==> src/rtl/risky_pkg.sv <==
// risky_pkg: shared pipeline types for the memory-port arbiter
// Contents:
//   mem_owner_e     - which requester currently owns the outstanding transaction
//   mem_arb_state_e - arbiter FSM states
package risky_pkg;

    typedef enum logic [1:0] {
        OWN_NONE,
        OWN_IF,
        OWN_DM
    } mem_owner_e;

    typedef enum logic {
        ARB_IDLE,
        ARB_WAIT
    } mem_arb_state_e;

endpackage

==> src/rtl/mem_port_arbiter_if.sv <==
// mem_port_arbiter_if: bundle of fetch, data and memory-side signals around the arbiter
// Signals:
//   if_*  - instruction-fetch requester (req/addr in, gnt/rvalid/rdata/stall out)
//   dm_*  - memory-access requester (req/we/be/addr/wdata in, gnt/rvalid/rdata/stall out)
//   mem_* - unified memory port (req/we/be/addr/wdata out, rvalid/rdata in)
// Modports:
//   slave  - arbiter view
//   master - environment view (pipeline stages plus memory)
interface mem_port_arbiter_if #(
    parameter int ADDR_W = 32,
    parameter int DATA_W = 32
);
    logic                  if_req_i;
    logic [ADDR_W-1:0]     if_addr_i;
    logic                  if_gnt_o;
    logic                  if_rvalid_o;
    logic [DATA_W-1:0]     if_rdata_o;
    logic                  if_stall_o;
    logic                  dm_req_i;
    logic                  dm_we_i;
    logic [DATA_W/8-1:0]   dm_be_i;
    logic [ADDR_W-1:0]     dm_addr_i;
    logic [DATA_W-1:0]     dm_wdata_i;
    logic                  dm_gnt_o;
    logic                  dm_rvalid_o;
    logic [DATA_W-1:0]     dm_rdata_o;
    logic                  dm_stall_o;
    logic                  mem_req_o;
    logic                  mem_we_o;
    logic [DATA_W/8-1:0]   mem_be_o;
    logic [ADDR_W-1:0]     mem_addr_o;
    logic [DATA_W-1:0]     mem_wdata_o;
    logic                  mem_rvalid_i;
    logic [DATA_W-1:0]     mem_rdata_i;

    modport slave (
        input  if_req_i, if_addr_i,
        output if_gnt_o, if_rvalid_o, if_rdata_o, if_stall_o,
        input  dm_req_i, dm_we_i, dm_be_i, dm_addr_i, dm_wdata_i,
        output dm_gnt_o, dm_rvalid_o, dm_rdata_o, dm_stall_o,
        output mem_req_o, mem_we_o, mem_be_o, mem_addr_o, mem_wdata_o,
        input  mem_rvalid_i, mem_rdata_i
    );

    modport master (
        output if_req_i, if_addr_i,
        input  if_gnt_o, if_rvalid_o, if_rdata_o, if_stall_o,
        output dm_req_i, dm_we_i, dm_be_i, dm_addr_i, dm_wdata_i,
        input  dm_gnt_o, dm_rvalid_o, dm_rdata_o, dm_stall_o,
        input  mem_req_o, mem_we_o, mem_be_o, mem_addr_o, mem_wdata_o,
        output mem_rvalid_i, mem_rdata_i
    );
endinterface

==> src/rtl/mem_port_arbiter.sv <==
// mem_port_arbiter: shares one memory port between fetch and data stages, one transaction in flight
// Ports:
//   clk - clock
//   rst - synchronous active-high reset
//   bus - mem_port_arbiter_if.slave: fetch/data requesters and the memory port
// Parameters:
//   MAX_DATA_STREAK - data grants allowed in a row while fetch waits (>=1)
module mem_port_arbiter
    import risky_pkg::*;
#(
    parameter int MAX_DATA_STREAK = 4
) (
    input  logic                 clk,
    input  logic                 rst,
    mem_port_arbiter_if.slave    bus
);
    localparam int STREAK_W = $clog2(MAX_DATA_STREAK + 1);
    localparam logic [STREAK_W-1:0] STREAK_MAX = STREAK_W'(MAX_DATA_STREAK);

    mem_arb_state_e       r_state;
    mem_arb_state_e       w_state_nxt;
    mem_owner_e           r_owner;
    logic [STREAK_W-1:0]  r_streak;
    logic                 w_pick_if;
    logic                 w_issue;
    logic                 w_if_gnt;
    logic                 w_dm_gnt;
    logic                 w_rsp;

    // Data wins by default; fetch wins when it is alone or data has used up its streak.
    assign w_pick_if = bus.if_req_i & (~bus.dm_req_i | (r_streak == STREAK_MAX));
    // Reset suppresses grants and responses in the same cycle.
    assign w_issue   = ~rst & (r_state == ARB_IDLE);
    assign w_if_gnt  = w_issue & bus.if_req_i & w_pick_if;
    assign w_dm_gnt  = w_issue & bus.dm_req_i & ~w_pick_if;
    assign w_rsp     = ~rst & (r_state == ARB_WAIT) & bus.mem_rvalid_i;

    always_ff @(posedge clk) begin
        if (rst) r_state <= ARB_IDLE;
        else     r_state <= w_state_nxt;
    end

    always_comb begin
        w_state_nxt = r_state;
        if (r_state == ARB_IDLE) w_state_nxt = (w_if_gnt | w_dm_gnt) ? ARB_WAIT : ARB_IDLE;
        else                     w_state_nxt = w_rsp ? ARB_IDLE : ARB_WAIT;
    end

    always_ff @(posedge clk) begin
        if (rst) begin
            r_owner  <= OWN_NONE;
            r_streak <= '0;
        end else begin
            if (w_if_gnt)      r_owner <= OWN_IF;
            else if (w_dm_gnt) r_owner <= OWN_DM;
            else if (w_rsp)    r_owner <= OWN_NONE;
            // Streak only grows while fetch is actually being held off, and saturates.
            if (w_if_gnt)
                r_streak <= '0;
            else if (w_dm_gnt)
                r_streak <= ~bus.if_req_i ? '0 :
                            (r_streak == STREAK_MAX) ? r_streak : r_streak + STREAK_W'(1);
        end
    end

    always_comb begin
        bus.if_gnt_o    = w_if_gnt;
        bus.dm_gnt_o    = w_dm_gnt;
        bus.if_stall_o  = bus.if_req_i & ~w_if_gnt;
        bus.dm_stall_o  = bus.dm_req_i & ~w_dm_gnt;
        bus.mem_req_o   = w_if_gnt | w_dm_gnt;
        bus.mem_we_o    = w_dm_gnt & bus.dm_we_i;
        bus.mem_be_o    = w_dm_gnt ? bus.dm_be_i : '0;
        bus.mem_addr_o  = w_if_gnt ? bus.if_addr_i : w_dm_gnt ? bus.dm_addr_i : '0;
        bus.mem_wdata_o = w_dm_gnt ? bus.dm_wdata_i : '0;
        bus.if_rvalid_o = w_rsp & (r_owner == OWN_IF);
        bus.dm_rvalid_o = w_rsp & (r_owner == OWN_DM);
        bus.if_rdata_o  = (w_rsp & (r_owner == OWN_IF)) ? bus.mem_rdata_i : '0;
        bus.dm_rdata_o  = (w_rsp & (r_owner == OWN_DM)) ? bus.mem_rdata_i : '0;
    end

endmodule

==> src/flat_wrapper.sv <==
// flat-port wrapper written by rule: the top's interface ports become plain ports
module mem_port_arbiter_flat import risky_pkg::*;
#(
    parameter int MAX_DATA_STREAK = 4
)
  (clk, rst, bus_if_req_i, bus_if_addr_i, bus_if_gnt_o, bus_if_rvalid_o, bus_if_rdata_o, bus_if_stall_o, bus_dm_req_i, bus_dm_we_i, bus_dm_be_i, bus_dm_addr_i, bus_dm_wdata_i, bus_dm_gnt_o, bus_dm_rvalid_o, bus_dm_rdata_o, bus_dm_stall_o, bus_mem_req_o, bus_mem_we_o, bus_mem_be_o, bus_mem_addr_o, bus_mem_wdata_o, bus_mem_rvalid_i, bus_mem_rdata_i);
  mem_port_arbiter_if #(.ADDR_W(32), .DATA_W(32)) bus_i ();
  input  logic clk;
  input  logic rst;
  input wire logic [$bits(bus_i.if_req_i)-1:0] bus_if_req_i;
  input wire logic [$bits(bus_i.if_addr_i)-1:0] bus_if_addr_i;
  output wire logic [$bits(bus_i.if_gnt_o)-1:0] bus_if_gnt_o;
  output wire logic [$bits(bus_i.if_rvalid_o)-1:0] bus_if_rvalid_o;
  output wire logic [$bits(bus_i.if_rdata_o)-1:0] bus_if_rdata_o;
  output wire logic [$bits(bus_i.if_stall_o)-1:0] bus_if_stall_o;
  input wire logic [$bits(bus_i.dm_req_i)-1:0] bus_dm_req_i;
  input wire logic [$bits(bus_i.dm_we_i)-1:0] bus_dm_we_i;
  input wire logic [$bits(bus_i.dm_be_i)-1:0] bus_dm_be_i;
  input wire logic [$bits(bus_i.dm_addr_i)-1:0] bus_dm_addr_i;
  input wire logic [$bits(bus_i.dm_wdata_i)-1:0] bus_dm_wdata_i;
  output wire logic [$bits(bus_i.dm_gnt_o)-1:0] bus_dm_gnt_o;
  output wire logic [$bits(bus_i.dm_rvalid_o)-1:0] bus_dm_rvalid_o;
  output wire logic [$bits(bus_i.dm_rdata_o)-1:0] bus_dm_rdata_o;
  output wire logic [$bits(bus_i.dm_stall_o)-1:0] bus_dm_stall_o;
  output wire logic [$bits(bus_i.mem_req_o)-1:0] bus_mem_req_o;
  output wire logic [$bits(bus_i.mem_we_o)-1:0] bus_mem_we_o;
  output wire logic [$bits(bus_i.mem_be_o)-1:0] bus_mem_be_o;
  output wire logic [$bits(bus_i.mem_addr_o)-1:0] bus_mem_addr_o;
  output wire logic [$bits(bus_i.mem_wdata_o)-1:0] bus_mem_wdata_o;
  input wire logic [$bits(bus_i.mem_rvalid_i)-1:0] bus_mem_rvalid_i;
  input wire logic [$bits(bus_i.mem_rdata_i)-1:0] bus_mem_rdata_i;
  assign bus_i.if_req_i = bus_if_req_i;
  assign bus_i.if_addr_i = bus_if_addr_i;
  assign bus_if_gnt_o = bus_i.if_gnt_o;
  assign bus_if_rvalid_o = bus_i.if_rvalid_o;
  assign bus_if_rdata_o = bus_i.if_rdata_o;
  assign bus_if_stall_o = bus_i.if_stall_o;
  assign bus_i.dm_req_i = bus_dm_req_i;
  assign bus_i.dm_we_i = bus_dm_we_i;
  assign bus_i.dm_be_i = bus_dm_be_i;
  assign bus_i.dm_addr_i = bus_dm_addr_i;
  assign bus_i.dm_wdata_i = bus_dm_wdata_i;
  assign bus_dm_gnt_o = bus_i.dm_gnt_o;
  assign bus_dm_rvalid_o = bus_i.dm_rvalid_o;
  assign bus_dm_rdata_o = bus_i.dm_rdata_o;
  assign bus_dm_stall_o = bus_i.dm_stall_o;
  assign bus_mem_req_o = bus_i.mem_req_o;
  assign bus_mem_we_o = bus_i.mem_we_o;
  assign bus_mem_be_o = bus_i.mem_be_o;
  assign bus_mem_addr_o = bus_i.mem_addr_o;
  assign bus_mem_wdata_o = bus_i.mem_wdata_o;
  assign bus_i.mem_rvalid_i = bus_mem_rvalid_i;
  assign bus_i.mem_rdata_i = bus_mem_rdata_i;
  mem_port_arbiter #(.MAX_DATA_STREAK(MAX_DATA_STREAK)) u_core (.clk(clk), .rst(rst), .bus(bus_i));
endmodule
==> config.mk <==
export PLATFORM = asap7
export DESIGN_NAME = mem_port_arbiter_flat
export DESIGN_NICKNAME = d
export VERILOG_FILES = /design/src/rtl/risky_pkg.sv /design/src/rtl/mem_port_arbiter_if.sv /design/src/rtl/mem_port_arbiter.sv /design/src/flat_wrapper.sv
export SDC_FILE = /design/constraint.sdc
export NUM_CORES = 1
export LEC_CHECK = 0
export ABC_AREA = 1
export BUFFER_PORTS_ARGS = -buffer_cell BUFx2_ASAP7_75t_R
export CORE_MARGIN = 1.2
export CORE_UTILIZATION = 31
export CORNER = BC
export CTS_CLUSTER_DIAMETER = 30
export DETAILED_ROUTE_END_ITERATION = 8
export PLACE_DENSITY_LB_ADDON = 0.3
export SLEW_MARGIN = 30
export SYNTH_ARGS = -nofsm -noshare
export SYNTH_HDL_FRONTEND = slang
export SYNTH_SLANG_ARGS = --single-unit
==> constraint.sdc <==
# times in ps, capacitances in fF
create_clock -name clk -period 160 [get_ports clk]
set_clock_uncertainty 10 [all_clocks]
set_input_delay 0 -clock clk [delete_from_list [all_inputs] [get_ports clk]]
set_output_delay 0 -clock clk [all_outputs]
set_load 2 [all_outputs]
==> out/qor.txt, run 1 <==
Status -> complete, but fails checks
Failing checks -> negative setup slack
Filler cells -> 376
Period utilization -> 123.7%
Yosys cell types -> 20
Synthesized flop and latch total -> 6
Pre-CTS setup slack -> -21.98 ps
Initial Util -> 32.50%
Clock H-tree levels -> 1
Max-slew violation count -> 0
DRT Wirelength -> 1361 um
RSZ-0062 raised after global routing -> yes
DRT antenna net count -> 0
Hold_sp -> rst
WL per Instance -> 2.097 um
Die Y -> 11.69 um
Top-area cell type share of the netlist area -> 34.02%
M4 WL -> 279 um
Synth cell count leaders -> AND2x2, INVx1, OAI21x1
Min setup slack post-route -> -37.99 ps
First-pass GRT wire length -> 1721 um
Crit path required time -> 150 ps
Initial DRC count -> 20
Crit end category -> output pin
Non-Filler Instances -> 649
Vias in the first global route -> 3,610
Mean post-synth cell area -> 0.09941 um2
Yosys top cell by area -> AND2x2
Total CTS buffers -> 3
Cells after DPL -> 613
CP bufs+invs -> 4
Crit-path cells -> INVx2 -> NOR2x2 -> NAND2x2 -> AOI21x1 -> BUFx3 -> BUFx12f -> AND2x2 -> BUFx2
Average vias per placed instance -> 5.763
DR WL M3 -> 555 um
Die Wd -> 11.69 um
Pin count of the biggest net entering global routing -> 18
Placeable Area -> 82.27 um2
Max Fclk -> 5.051 GHz
Top cells by area, synth -> AND2x2, OAI21x1, NAND2x2
Worst Setup SP -> u_core.r_state
DRT Pass-1 Iters -> 4
Yosys warning total -> 1
Worst min path class -> in -> reg
CTS max path bufs -> 2
Layout cell share with drive strength beyond 1 -> 82.68%
Startpoint types -> flip-flop
Clk pin slew, worst setup/hold paths -> 9 ps
DRT M2 WL -> 400 um
Post-DP HPWL -> 984.5 um
Slew headroom -> 82.05%
Via count -> 3,740
# DRC -> 0
Area Growth Syn to Fin -> 141.3%
Worst path slowest cell -> DFFHQNx1
Synthesized instance count -> 269
Num Clock Sinks -> 6
Crit-path leading delay family -> buffers and inverters
CTS tree -> done
Pleak -> 0.05849 uW
Peak supply drop -> 2.507 mV
# IOs -> 278
Hold Fails Final Rpt -> 0
CP arrival -> 188 ps
Max cap viols -> 0
Mapped Nets -> 407
Buffers on Ports -> 277
Main flop type after synthesis -> DFFHQNx1
Routability cong. -> 0.5602
Setup CP Type -> reg -> out
Mapped cell area -> 26.74 um2
Post-synth ARST share -> 0%
Max incr delay on CP -> 40 ps
Grt ovf -> 0
Worst Max-Slew Pin Slew -> 57.43 ps
Clk Latency, worst-skew pair -> 26 ps
P per Cell Area -> 7047 mW/mm2
Die area -> 136.6 um2
Total GRT Usage -> 9.682%
Reg-to-Reg Start -> u_core.r_state
Count leader, synth -> AND2x2
Number of inserted diodes -> 0
Post-synthesis sequential area ratio -> 6.543%
Root Driver -> BUFx2
Minimum clock period -> 198.0 ps
Final setup vio count -> 144
CP max FO -> 10
Nets -> 723
FP Rows -> 33
## sequential cells by signal (all words and copies together), names as in the netlist
name and count:
u_core.r_owner 2, u_core.r_state 1, u_core.r_streak 3
## what timing repair did
item | CTS | global route
endpoints found under the setup margin | 144 | 144
pin swaps | 5 | 33
setup buffers | 10 | 5
gates resized for setup | 89 | 279
gates cloned | 6 | 7
hold endpoints to repair | 6 | 0
hold buffers | 6 | 0
## final timing paths
check,to,slack [ps],cells after the start
worst max-delay path,bus_mem_wdata_o[1],-38,8
worst min-delay path,u_core.r_owner[0],2,4
worst max register to register,u_core.r_streak[0],-24,10
worst min register to register,u_core.r_streak[2],55,4
## layer usage
metal / track usage, % / part of all wire [%] / up-vias
M1: - / - / 1450
M2: 16.61 / 29 / 1782
M3: 17.19 / 41 / 383
M4: 9.032 / 20 / 125
M5: 5.402 / 9.1 / 0
M6: 0 / 0 / 0
M7: 0 / 0 / -
## cell type report
| class | instances | area (um2) | area share [%] |
|---|---|---|---|
| well taps | 66 | 1.925 | 2.982 |
| repair buffers | 319 | 31.20 | 48.35 |
| clock buffers | 3 | 0.2187 | 0.3389 |
| flip-flops and latches | 6 | 1.764 | 2.734 |
| inverters | 43 | 1.983 | 3.073 |
| multi-input cells | 212 | 27.44 | 42.52 |
## metrics by stage
stage / area (um2) / total power, uW / setup TNS, ps / util [%] / hold slack, ps
2_1_floorplan: 27.60 / 203.6 / -199.6 / - / -15.27
3_3_place_gp: 49.12 / 333.5 / -1565 / 59.70 / 4.348
3_5_place_dp: 49.12 / 336.5 / -1846 / 59.70 / 4.455
4_1_cts: 53.74 / 425.3 / -4070 / 65.32 / 0.8696
5_1_grt: 64.53 / 470.9 / -5460 / 78.43 / 2.919
6_report: 64.53 / 454.8 / -4594 / 78.43 / 2.222
## kinds of logic after synthesis
logic type	count (synthesis)	synth area share, %
flip-flops	6	6.543
AO/OA/AOI/OAI	49	21.26
AND/OR/NAND/NOR	154	56.82
buffers and inverters	60	15.38
## where the power goes
part	total [uW]	internal, uW	switching, uW	leakage [uW]
combinational	345	186	159	0.0573
clock	44.0	24.8	19.2	0.000130
sequential	65.6	60.7	4.96	0.00102
## placed cells by master (no fill, tap or decap), drive strengths merged
master	Yosys	final
BUF	17	322
AND2	104	104
INV	43	43
NAND2	40	40
OAI21	39	39
AND3	5	14
AOI21	9	9
DFFHQN	6	6
NAND3	2	2
NOR2	1	1
OR2	1	1
OR3	1	1
AO21	1	1
## worst reg2reg max path, delay by kind of cell (launching register included)
kind	cells	stage delay [ps]
and+or+nand+nor	3	28
AOI/OAI and AO/OA	2	21
buffers and inverters	5	73
DFF	1	41
Note: power is estimated with default switching activity, not from simulation.
==> run 2, diff against run 1 <==
--- a/config.mk
+++ b/config.mk
@@ -12,7 +12,7 @@
 export CORNER = BC
 export CTS_CLUSTER_DIAMETER = 30
 export DETAILED_ROUTE_END_ITERATION = 8
-export PLACE_DENSITY_LB_ADDON = 0.3
+export PLACE_DENSITY_LB_ADDON = 0.12
 export SLEW_MARGIN = 30
 export SYNTH_ARGS = -nofsm -noshare
 export SYNTH_HDL_FRONTEND = slang
==> run 2 against run 1 <==
Net effect:
- the run still ends with negative setup slack unresolved
- fmax is 1.2% lower
- sequential cell count is the same
- sequential share of layout area is 0.37 points higher
- critical endpoint is now bus_mem_wdata_o[31]
- largest cell class unchanged
==> out/qor.txt, run 2 (synthesized netlist as in run 1, its figures left out) <==
Switch Pwr -> 173.4 uW (was 183.6 uW)
Worst Setup SP -> u_core.r_state (unchanged)
Most frequent cells in the layout -> BUFx2, AND2x2, BUFx3 (was BUFx2, BUFx3, BUFx6f)
Non-Filler Instances -> 641 (was 649)
Total CTS buffers -> 3 (unchanged)
Area Growth Syn to Fin -> 110.5% (was 141.3%)
Critical path depth -> 8 (unchanged)
Buffers on Ports -> 277 (unchanged)
Clk pin slew, worst setup/hold paths -> 10 ps (was 9 ps)
First-pass GRT wire length -> 1704 um (was 1721 um)
Max reg flops -> 3 (unchanged)
Initial DRC count -> 23 (was 20)
Die Wd -> 11.69 um (unchanged)
Worst min path class -> in -> reg (unchanged)
CP bufs+invs -> 4 (unchanged)
Nets -> 715 (was 723)
WL per Instance -> 1.825 um (was 2.097 um)
Status -> complete, but fails checks (unchanged)
Die Y -> 11.69 um (unchanged)
Post-DP HPWL -> 994.2 um (was 984.5 um)
Total GRT Usage -> 9.561% (was 9.682%)
Peak supply drop -> 2.232 mV (was 2.507 mV)
Max-slew violation count -> 0 (unchanged)
R2r endpoint -> u_core.r_owner[1] (was u_core.r_streak[0])
Root Driver -> BUFx2 (unchanged)
Pin count of the biggest net entering global routing -> 34 (was 18)
Crit path required time -> 150 ps (about the same)
Via count -> 3,397 (was 3,740)
Combinational Power Share -> 76.0% (was 75.9%)
Pleak -> 0.04610 uW (was 0.05849 uW)
CP arrival -> 190 ps (was 188 ps)
DRT Wirelength -> 1170 um (was 1361 um)
Clk Latency, worst-skew pair -> 27 ps (was 26 ps)
Placeable Area -> 82.27 um2 (unchanged)
Final setup vio count -> 142 (was 144)
CTS max path bufs -> 2 (unchanged)
Most common cell after layout, fill and taps aside -> BUFx2 (unchanged)
Reg-to-Reg Start -> u_core.r_state (unchanged)
DR WL M3 -> 484 um (was 555 um)
FF-to-FF path depth -> 9 (was 10)
CTS tree -> done (unchanged)
CP max FO -> 6 (was 10)
# IOs -> 278 (unchanged)
Setup CP Type -> reg -> out (unchanged)
Reg-to-reg slack, setup -> -6 ps (was -24 ps)
Startpoint types -> flip-flop (unchanged)
Num Clock Sinks -> 6 (unchanged)
Slew headroom -> 84.29% (was 82.05%)
Average vias per placed instance -> 5.300 (was 5.763)
Pwr Total -> 450.9 uW (was 454.8 uW)
DRT antenna net count -> 0 (unchanged)
Clock H-tree levels -> 1 (unchanged)
DRT Pass-1 Iters -> 4 (unchanged)
Crit-path leading delay family -> buffers and inverters (unchanged)
Top Registers -> u_core.r_streak: 3 flops, u_core.r_owner: 2 flops, u_core.r_state: 1 flops (unchanged)
# DRC -> 0 (unchanged)
Worst Setup EP -> bus_mem_wdata_o[31] (was bus_mem_wdata_o[1])
Max incr delay on CP -> 40 ps (about the same)
Filler cells -> 483 (was 376)
Crit-path cells -> INVx2 -> NOR2x2 -> NAND2x2 -> AOI21x1 -> BUFx6f -> BUFx4 -> AND2x2 -> BUFx2 (was INVx2 -> NOR2x2 -> NAND2x2 -> AOI21x1 -> BUFx3 -> BUFx12f -> AND2x2 -> BUFx2)
Number of inserted diodes -> 0 (unchanged)
Period utilization -> 125.3% (was 123.7%)
DRT M2 WL -> 329 um (was 400 um)
Min setup slack post-route -> -40.48 ps (was -37.99 ps)
P per Cell Area -> 8012 mW/mm2 (was 7047 mW/mm2)
Max Fclk -> 4.988 GHz (was 5.051 GHz)
Die area -> 136.6 um2 (unchanged)
Worst Max-Slew Pin Slew -> 50.26 ps (was 57.43 ps)
Routability cong. -> 0.5444 (was 0.5602)
Crit end category -> output pin (unchanged)
Worst path slowest cell -> DFFHQNx1 (unchanged)
DR top layer -> M5 (unchanged)
Hold Fails Final Rpt -> 0 (unchanged)
Minimum clock period -> 200.5 ps (was 198.0 ps)
Switching Fraction -> 38.45% (was 40.37%)
Power share of the clock group -> 10.1% (was 9.7%)
Max cap viols -> 0 (unchanged)
Internal Pwr Total -> 277.5 uW (was 271.1 uW)
Vias in the first global route -> 3,530 (was 3,610)
Failing checks -> negative setup slack (unchanged)
Reg with most FFs -> u_core.r_streak (unchanged)
RSZ-0062 raised after global routing -> yes (unchanged)
Cells after DPL -> 619 (was 613)
FP Rows -> 33 (unchanged)
M4 WL -> 218 um (was 279 um)
Seq pwr share -> 13.9% (was 14.4%)
Initial Util -> 32.50% (unchanged)
Grt ovf -> 0 (unchanged)
Layout cell share with drive strength beyond 1 -> 81.74% (was 82.68%)
==> run 2: changes by cell type in the layout (fill, tap and decap cells not counted), moves of 10 or more <==
cell    delta
BUFx3     -15
AND3x4    -10
AND2x4    -49
BUFx2     +62
AND2x2    +49
BUFx6f    -47
==> run 2: final cells by class <==
class                      count  area (um2)  area share (%)
multi-input combinational    203       22.63           40.21
timing repair buffer         320       27.80           49.40
sequential                     6       1.750           3.109
tap                           66       1.925           3.420
clock buffer                   3      0.2187          0.3886
inverter                      43       1.954           3.472
==> run 2: repair_timing <==
item | 4_1_cts | 5_1_grt
hold buffers | 5 | 0
resized for setup | 71 | 70
setup buffers | 3 | 6
endpoints found under the hold margin | 6 | 0
cloned | 4 | 1
pin swaps | 6 | 16
endpoints found under the setup margin | 140 | 143
==> run 2: worst min-delay path by stage <==
stage	from	endpoint	slack, ps	cells past startpoint
after floorplan	rst	u_core.r_state	-15	1
after global placement	rst	u_core.r_state	4	2
after detailed placement	rst	u_core.r_state	4	2
after CTS	bus_if_req_i	u_core.r_streak[1]	0.08	4
after global routing	rst	u_core.r_streak[2]	2	5
final	rst	u_core.r_streak[2]	1	5
==> run 2: metal layers <==
layer	up-vias	global-route usage, %
M1	1416	-
M2	1528	16.29
M3	310	16.92
M4	143	8.444
M5	0	6.009
M6	0	0
M7	-	0
==> run 2: per-stage QoR <==
step | TNS, ps | setup WS (ps) | util, % | cell area [um2] | hold slack (ps)
final | -4851 | -40.48 | 68.40 | 56.28 | 1.049
after global routing | -5822 | -46.47 | 68.40 | 56.28 | 1.508
after CTS | -4769 | -38.06 | 64.61 | 53.16 | 0.07554
after detailed placement | -648.3 | -9.381 | 60.84 | 50.05 | 4.186
after global placement | -518.4 | -6.882 | 60.84 | 50.05 | 3.979
after floorplan | -199.6 | -8.792 | - | 27.60 | -15.27
==> run 2: power by group through the flow <==
stage / clock network, uW / registers (uW) / logic, uW
finish: 45.6 / 62.5 / 343
global route: 48.6 / 62.7 / 356
CTS: 46.3 / 62.5 / 315
detailed placement: 0 / 63.9 / 282
global placement: 0 / 63.9 / 280
floorplan: 0 / 64.4 / 139
==> run 2: worst reg2reg max path, stage by stage (launching register included) <==
cell and delay, ps:
DFFHQNx1 41, INVx2 11, NOR2x2 11, NAND2x2 8, AOI21x1 17, BUFx3 19, INVx2 6, BUFx3 13
BUFx6f 11, AOI21x1 7
==> run 3, diff against run 2 <==
--- a/config.mk
+++ b/config.mk
@@ -5,10 +5,10 @@
 export SDC_FILE = /design/constraint.sdc
 export NUM_CORES = 1
 export LEC_CHECK = 0
-export ABC_AREA = 1
+export ABC_AREA = 0
 export BUFFER_PORTS_ARGS = -buffer_cell BUFx2_ASAP7_75t_R
 export CORE_MARGIN = 1.2
-export CORE_UTILIZATION = 31
+export CORE_UTILIZATION = 32
 export CORNER = BC
 export CTS_CLUSTER_DIAMETER = 30
 export DETAILED_ROUTE_END_ITERATION = 8
==> constraint.sdc (replaced) <==
# times in ps, capacitances in fF
create_clock -name clk -period 250 [get_ports clk]
set_clock_uncertainty 10 [all_clocks]
set_input_delay 0 -clock clk [delete_from_list [all_inputs] [get_ports clk]]
set_output_delay 0 -clock clk [all_outputs]
set_load 2 [all_outputs]
==> run 3 against run 2 <==
Net effect:
- synthesized cell count down 23%
- highest routed layer unchanged
- the run now ends clean
- final cell count down 17%
- synthesized area decreased by 24%
- global-route usage up 1.5 points
- largest cell class unchanged
- combinational power shrank 61%
- via count is 4.6% lower
==> out/qor.txt, run 3 <==
P per Cell Area -> 4971 mW/mm2 (was 8012 mW/mm2)
CTS tree -> done (unchanged)
Worst min path class -> in -> reg (unchanged)
Mapped cell area -> 20.41 um2 (was 26.74 um2)
Pleak -> 0.02916 uW (was 0.04610 uW)
Max incr delay on CP -> 52 ps (was 40 ps)
First-pass GRT wire length -> 1573 um (was 1704 um)
Cells after DPL -> 523 (was 619)
Mean post-synth cell area -> 0.09861 um2 (was 0.09941 um2)
Crit-path cells -> INVx1 -> AND3x1 -> AND3x1 -> BUFx3 -> AND2x2 -> BUFx2 (was INVx2 -> NOR2x2 -> NAND2x2 -> AOI21x1 -> BUFx6f -> BUFx4 -> AND2x2 -> BUFx2)
Switch Pwr -> 71.48 uW (was 173.4 uW)
Yosys warning total -> 1 (unchanged)
Most frequent cells in the layout -> BUFx2, AND2x2, AND3x1 (was BUFx2, AND2x2, BUFx3)
Worst path slowest cell -> DFFHQNx1 (unchanged)
CTS max path bufs -> 2 (unchanged)
Placeable Area -> 62.15 um2 (was 82.27 um2)
Yosys cell types -> 23 (was 20)
Num Clock Sinks -> 6 (unchanged)
Most common cell after layout, fill and taps aside -> BUFx2 (unchanged)
Synthesized instance count -> 207 (was 269)
Combinational Power Share -> 66.0% (was 76.0%)
Synth cell count leaders -> AND2x2, AND3x1, AO32x1 (was AND2x2, INVx1, OAI21x1)
Hold buffer count at CTS -> 5 (unchanged)
Die Wd -> 10.39 um (was 11.69 um)
Root Driver -> BUFx2 (unchanged)
Most frequent CP cell -> AND3x1
Clk Latency, worst-skew pair -> 27 ps (about the same)
Top-area cell type share of the netlist area -> 28.29% (was 34.02%)
Vias in the first global route -> 3,225 (was 3,530)
Hold_sp -> rst (unchanged)
Post-synthesis sequential area ratio -> 8.571% (was 6.543%)
Initial DRC count -> 143 (was 23)
Minimum clock period -> 227.0 ps
Top Registers -> u_core.r_streak: 3 flops, u_core.r_owner: 2 flops, u_core.r_state: 1 flops (unchanged)
TNS Setup -> 0 ps (was -4851 ps)
WHS Path Cells -> 4 (was 5)
Pin count of the biggest net entering global routing -> 40 (was 34)
Layout cell share with drive strength beyond 1 -> 77.59% (was 81.74%)
Period utilization -> 90.82%
Area Growth Syn to Fin -> 102.0% (was 110.5%)
FP Rows -> 29 (was 33)
Final setup vio count -> 0 (was 142)
Top cells by area, synth -> AND2x2, AO32x1, AND3x1 (was AND2x2, OAI21x1, NAND2x2)
Die area -> 107.9 um2 (was 136.6 um2)
RSZ-0062 raised after global routing -> no (was yes)
Total CTS buffers -> 3 (unchanged)
Pre-CTS setup slack -> 54.31 ps (was -9.381 ps)
Peak supply drop -> 1.678 mV (was 2.232 mV)
Min setup slack post-route -> 22.95 ps (was -40.48 ps)
Average vias per placed instance -> 6.104 (was 5.300)
Worst Max-Slew Pin Slew -> 58.55 ps (was 50.26 ps)
Nets -> 613 (was 715)
Clk pin slew, worst setup/hold paths -> 10 ps (about the same)
Post-synth ARST share -> 0% (unchanged)
WL per Instance -> 1.977 um (was 1.825 um)
CP arrival -> 217 ps (was 190 ps)
Grt ovf -> 0 (unchanged)
CTS resizes -> 0 (was 71)
Max cap viols -> 0 (unchanged)
Synthesized flop and latch total -> 6 (unchanged)
Buffers on Ports -> 277 (unchanged)
Reg-to-reg slack, setup -> 63 ps (was -6 ps)
Crit-path leading delay family -> buffers and inverters (unchanged)
Total GRT Usage -> 11.11% (was 9.561%)
Via count -> 3,241 (was 3,397)
# IOs -> 278 (unchanged)
Count leader, synth -> AND2x2 (unchanged)
Clock H-tree levels -> 1 (unchanged)
CP bufs+invs -> 3 (was 4)
Setup CP Type -> reg -> out (unchanged)
Non-Filler Instances -> 531 (was 641)
Crit path required time -> 240 ps (was 150 ps)
WHS Endpoint -> u_core.r_owner[0] (was u_core.r_streak[2])
Worst hold slack -> 0.7876 ps (was 1.049 ps)
Die Y -> 10.39 um (was 11.69 um)
R2r endpoint -> u_core.r_streak[2] (was u_core.r_owner[1])
# DRC -> 0 (unchanged)
Number of post-CTS setup repair buffers -> 0 (was 3)
Number of inserted diodes -> 0 (unchanged)
CP max FO -> 33 (was 6)
Initial Util -> 32.84% (was 32.50%)
Routability cong. -> 0.6201 (was 0.5444)
Crit end category -> output pin (unchanged)
Main flop type after synthesis -> DFFHQNx1 (unchanged)
Seq pwr share -> 19.9% (was 13.9%)
Mapped Nets -> 345 (was 407)
Switching Fraction -> 34.87% (was 38.45%)
FF-to-FF path depth -> 4 (was 9)
Startpoint types -> flip-flop (unchanged)
Max-slew violation count -> 0 (unchanged)
DRT Pass-1 Iters -> 4 (unchanged)
Slew headroom -> 81.70% (was 84.29%)
Internal Pwr Total -> 133.5 uW (was 277.5 uW)
Reg with most FFs -> u_core.r_streak (unchanged)
Yosys top cell by area -> AND2x2 (unchanged)
DRT Wirelength -> 1050 um (was 1170 um)
Max reg flops -> 3 (unchanged)
Status -> finished clean (was complete, but fails checks)
Max Fclk -> 4.404 GHz
Hold Fails Final Rpt -> 0 (unchanged)
Post-DP HPWL -> 927.1 um (was 994.2 um)
Power share of the clock group -> 14.1% (was 10.1%)
DRT antenna net count -> 0 (unchanged)
Reg-to-Reg Start -> u_core.r_state (unchanged)
## run 3: worst reg2reg max path, stage by stage (launching register included)
cell and delay, ps:
DFFHQNx1 53, AND3x1 44, BUFx3 40, AOI21x1 17, OA21x2 18
## run 3: worst max-delay path by stage
| stage | from | cells after the start | slack (ps) | end |
|---|---|---|---|---|
| floorplan | u_core.r_streak[0] | 6 | 75 | u_core.r_streak[0] |
| global placement | u_core.r_state | 6 | 56 | bus_if_rdata_o[29] |
| detailed placement | u_core.r_state | 6 | 54 | bus_dm_rdata_o[0] |
| CTS | u_core.r_state | 6 | 24 | bus_dm_rdata_o[22] |
| global route | u_core.r_state | 6 | 15 | bus_if_rdata_o[31] |
| finish | u_core.r_state | 6 | 23 | bus_if_rdata_o[3] |
## run 3: power groups by stage
stage               combinational [uW]  sequential, uW  clock (uW)
finish                             135            40.7        28.9
global route                       141            40.8        30.9
CTS                                136            40.7        29.5
detailed placement                 133            41.6           0
global placement                   133            41.6           0
floorplan                         57.1            41.4           0
## run 3: routing by layer
layer	wire length, um	global-route usage, %	vias up
M7	0	0	-
M5	124	7.601	0
M3	412	18.59	359
M4	207	10.73	141
M1	-	-	1282
M2	305	18.64	1459
M6	0	0	0
## run 3: logic make-up (layout without fill, tap and decap cells)
kind of cell           count (synthesis)  after routing  share of synthesized area, %
flip-flops                             6              6                         8.571
buffers and inverters                 35            301                         13.07
AND/OR/NAND/NOR                      121            121                         52.93
AO/OA/AOI/OAI                         45             45                         25.43
## run 3: final cells by class
type | instances | area [um2]
multi-input combinational | 166 | 15.99
clock buffer | 3 | 0.2187
inverter | 10 | 0.4374
fill | 382 | 20.92
tap | 58 | 1.691
sequential | 6 | 1.750
timing repair buffer | 288 | 21.14
## run 3: through the flow
stage               power [uW]  utilization [%]  instance area (um2)
detailed placement       175.1            65.40                40.65
global route             212.7            66.34                41.23
finish                   205.0            66.34                41.23
global placement         174.1            65.40                40.65
floorplan                98.49                -                20.41
CTS                      205.9            66.34                41.23
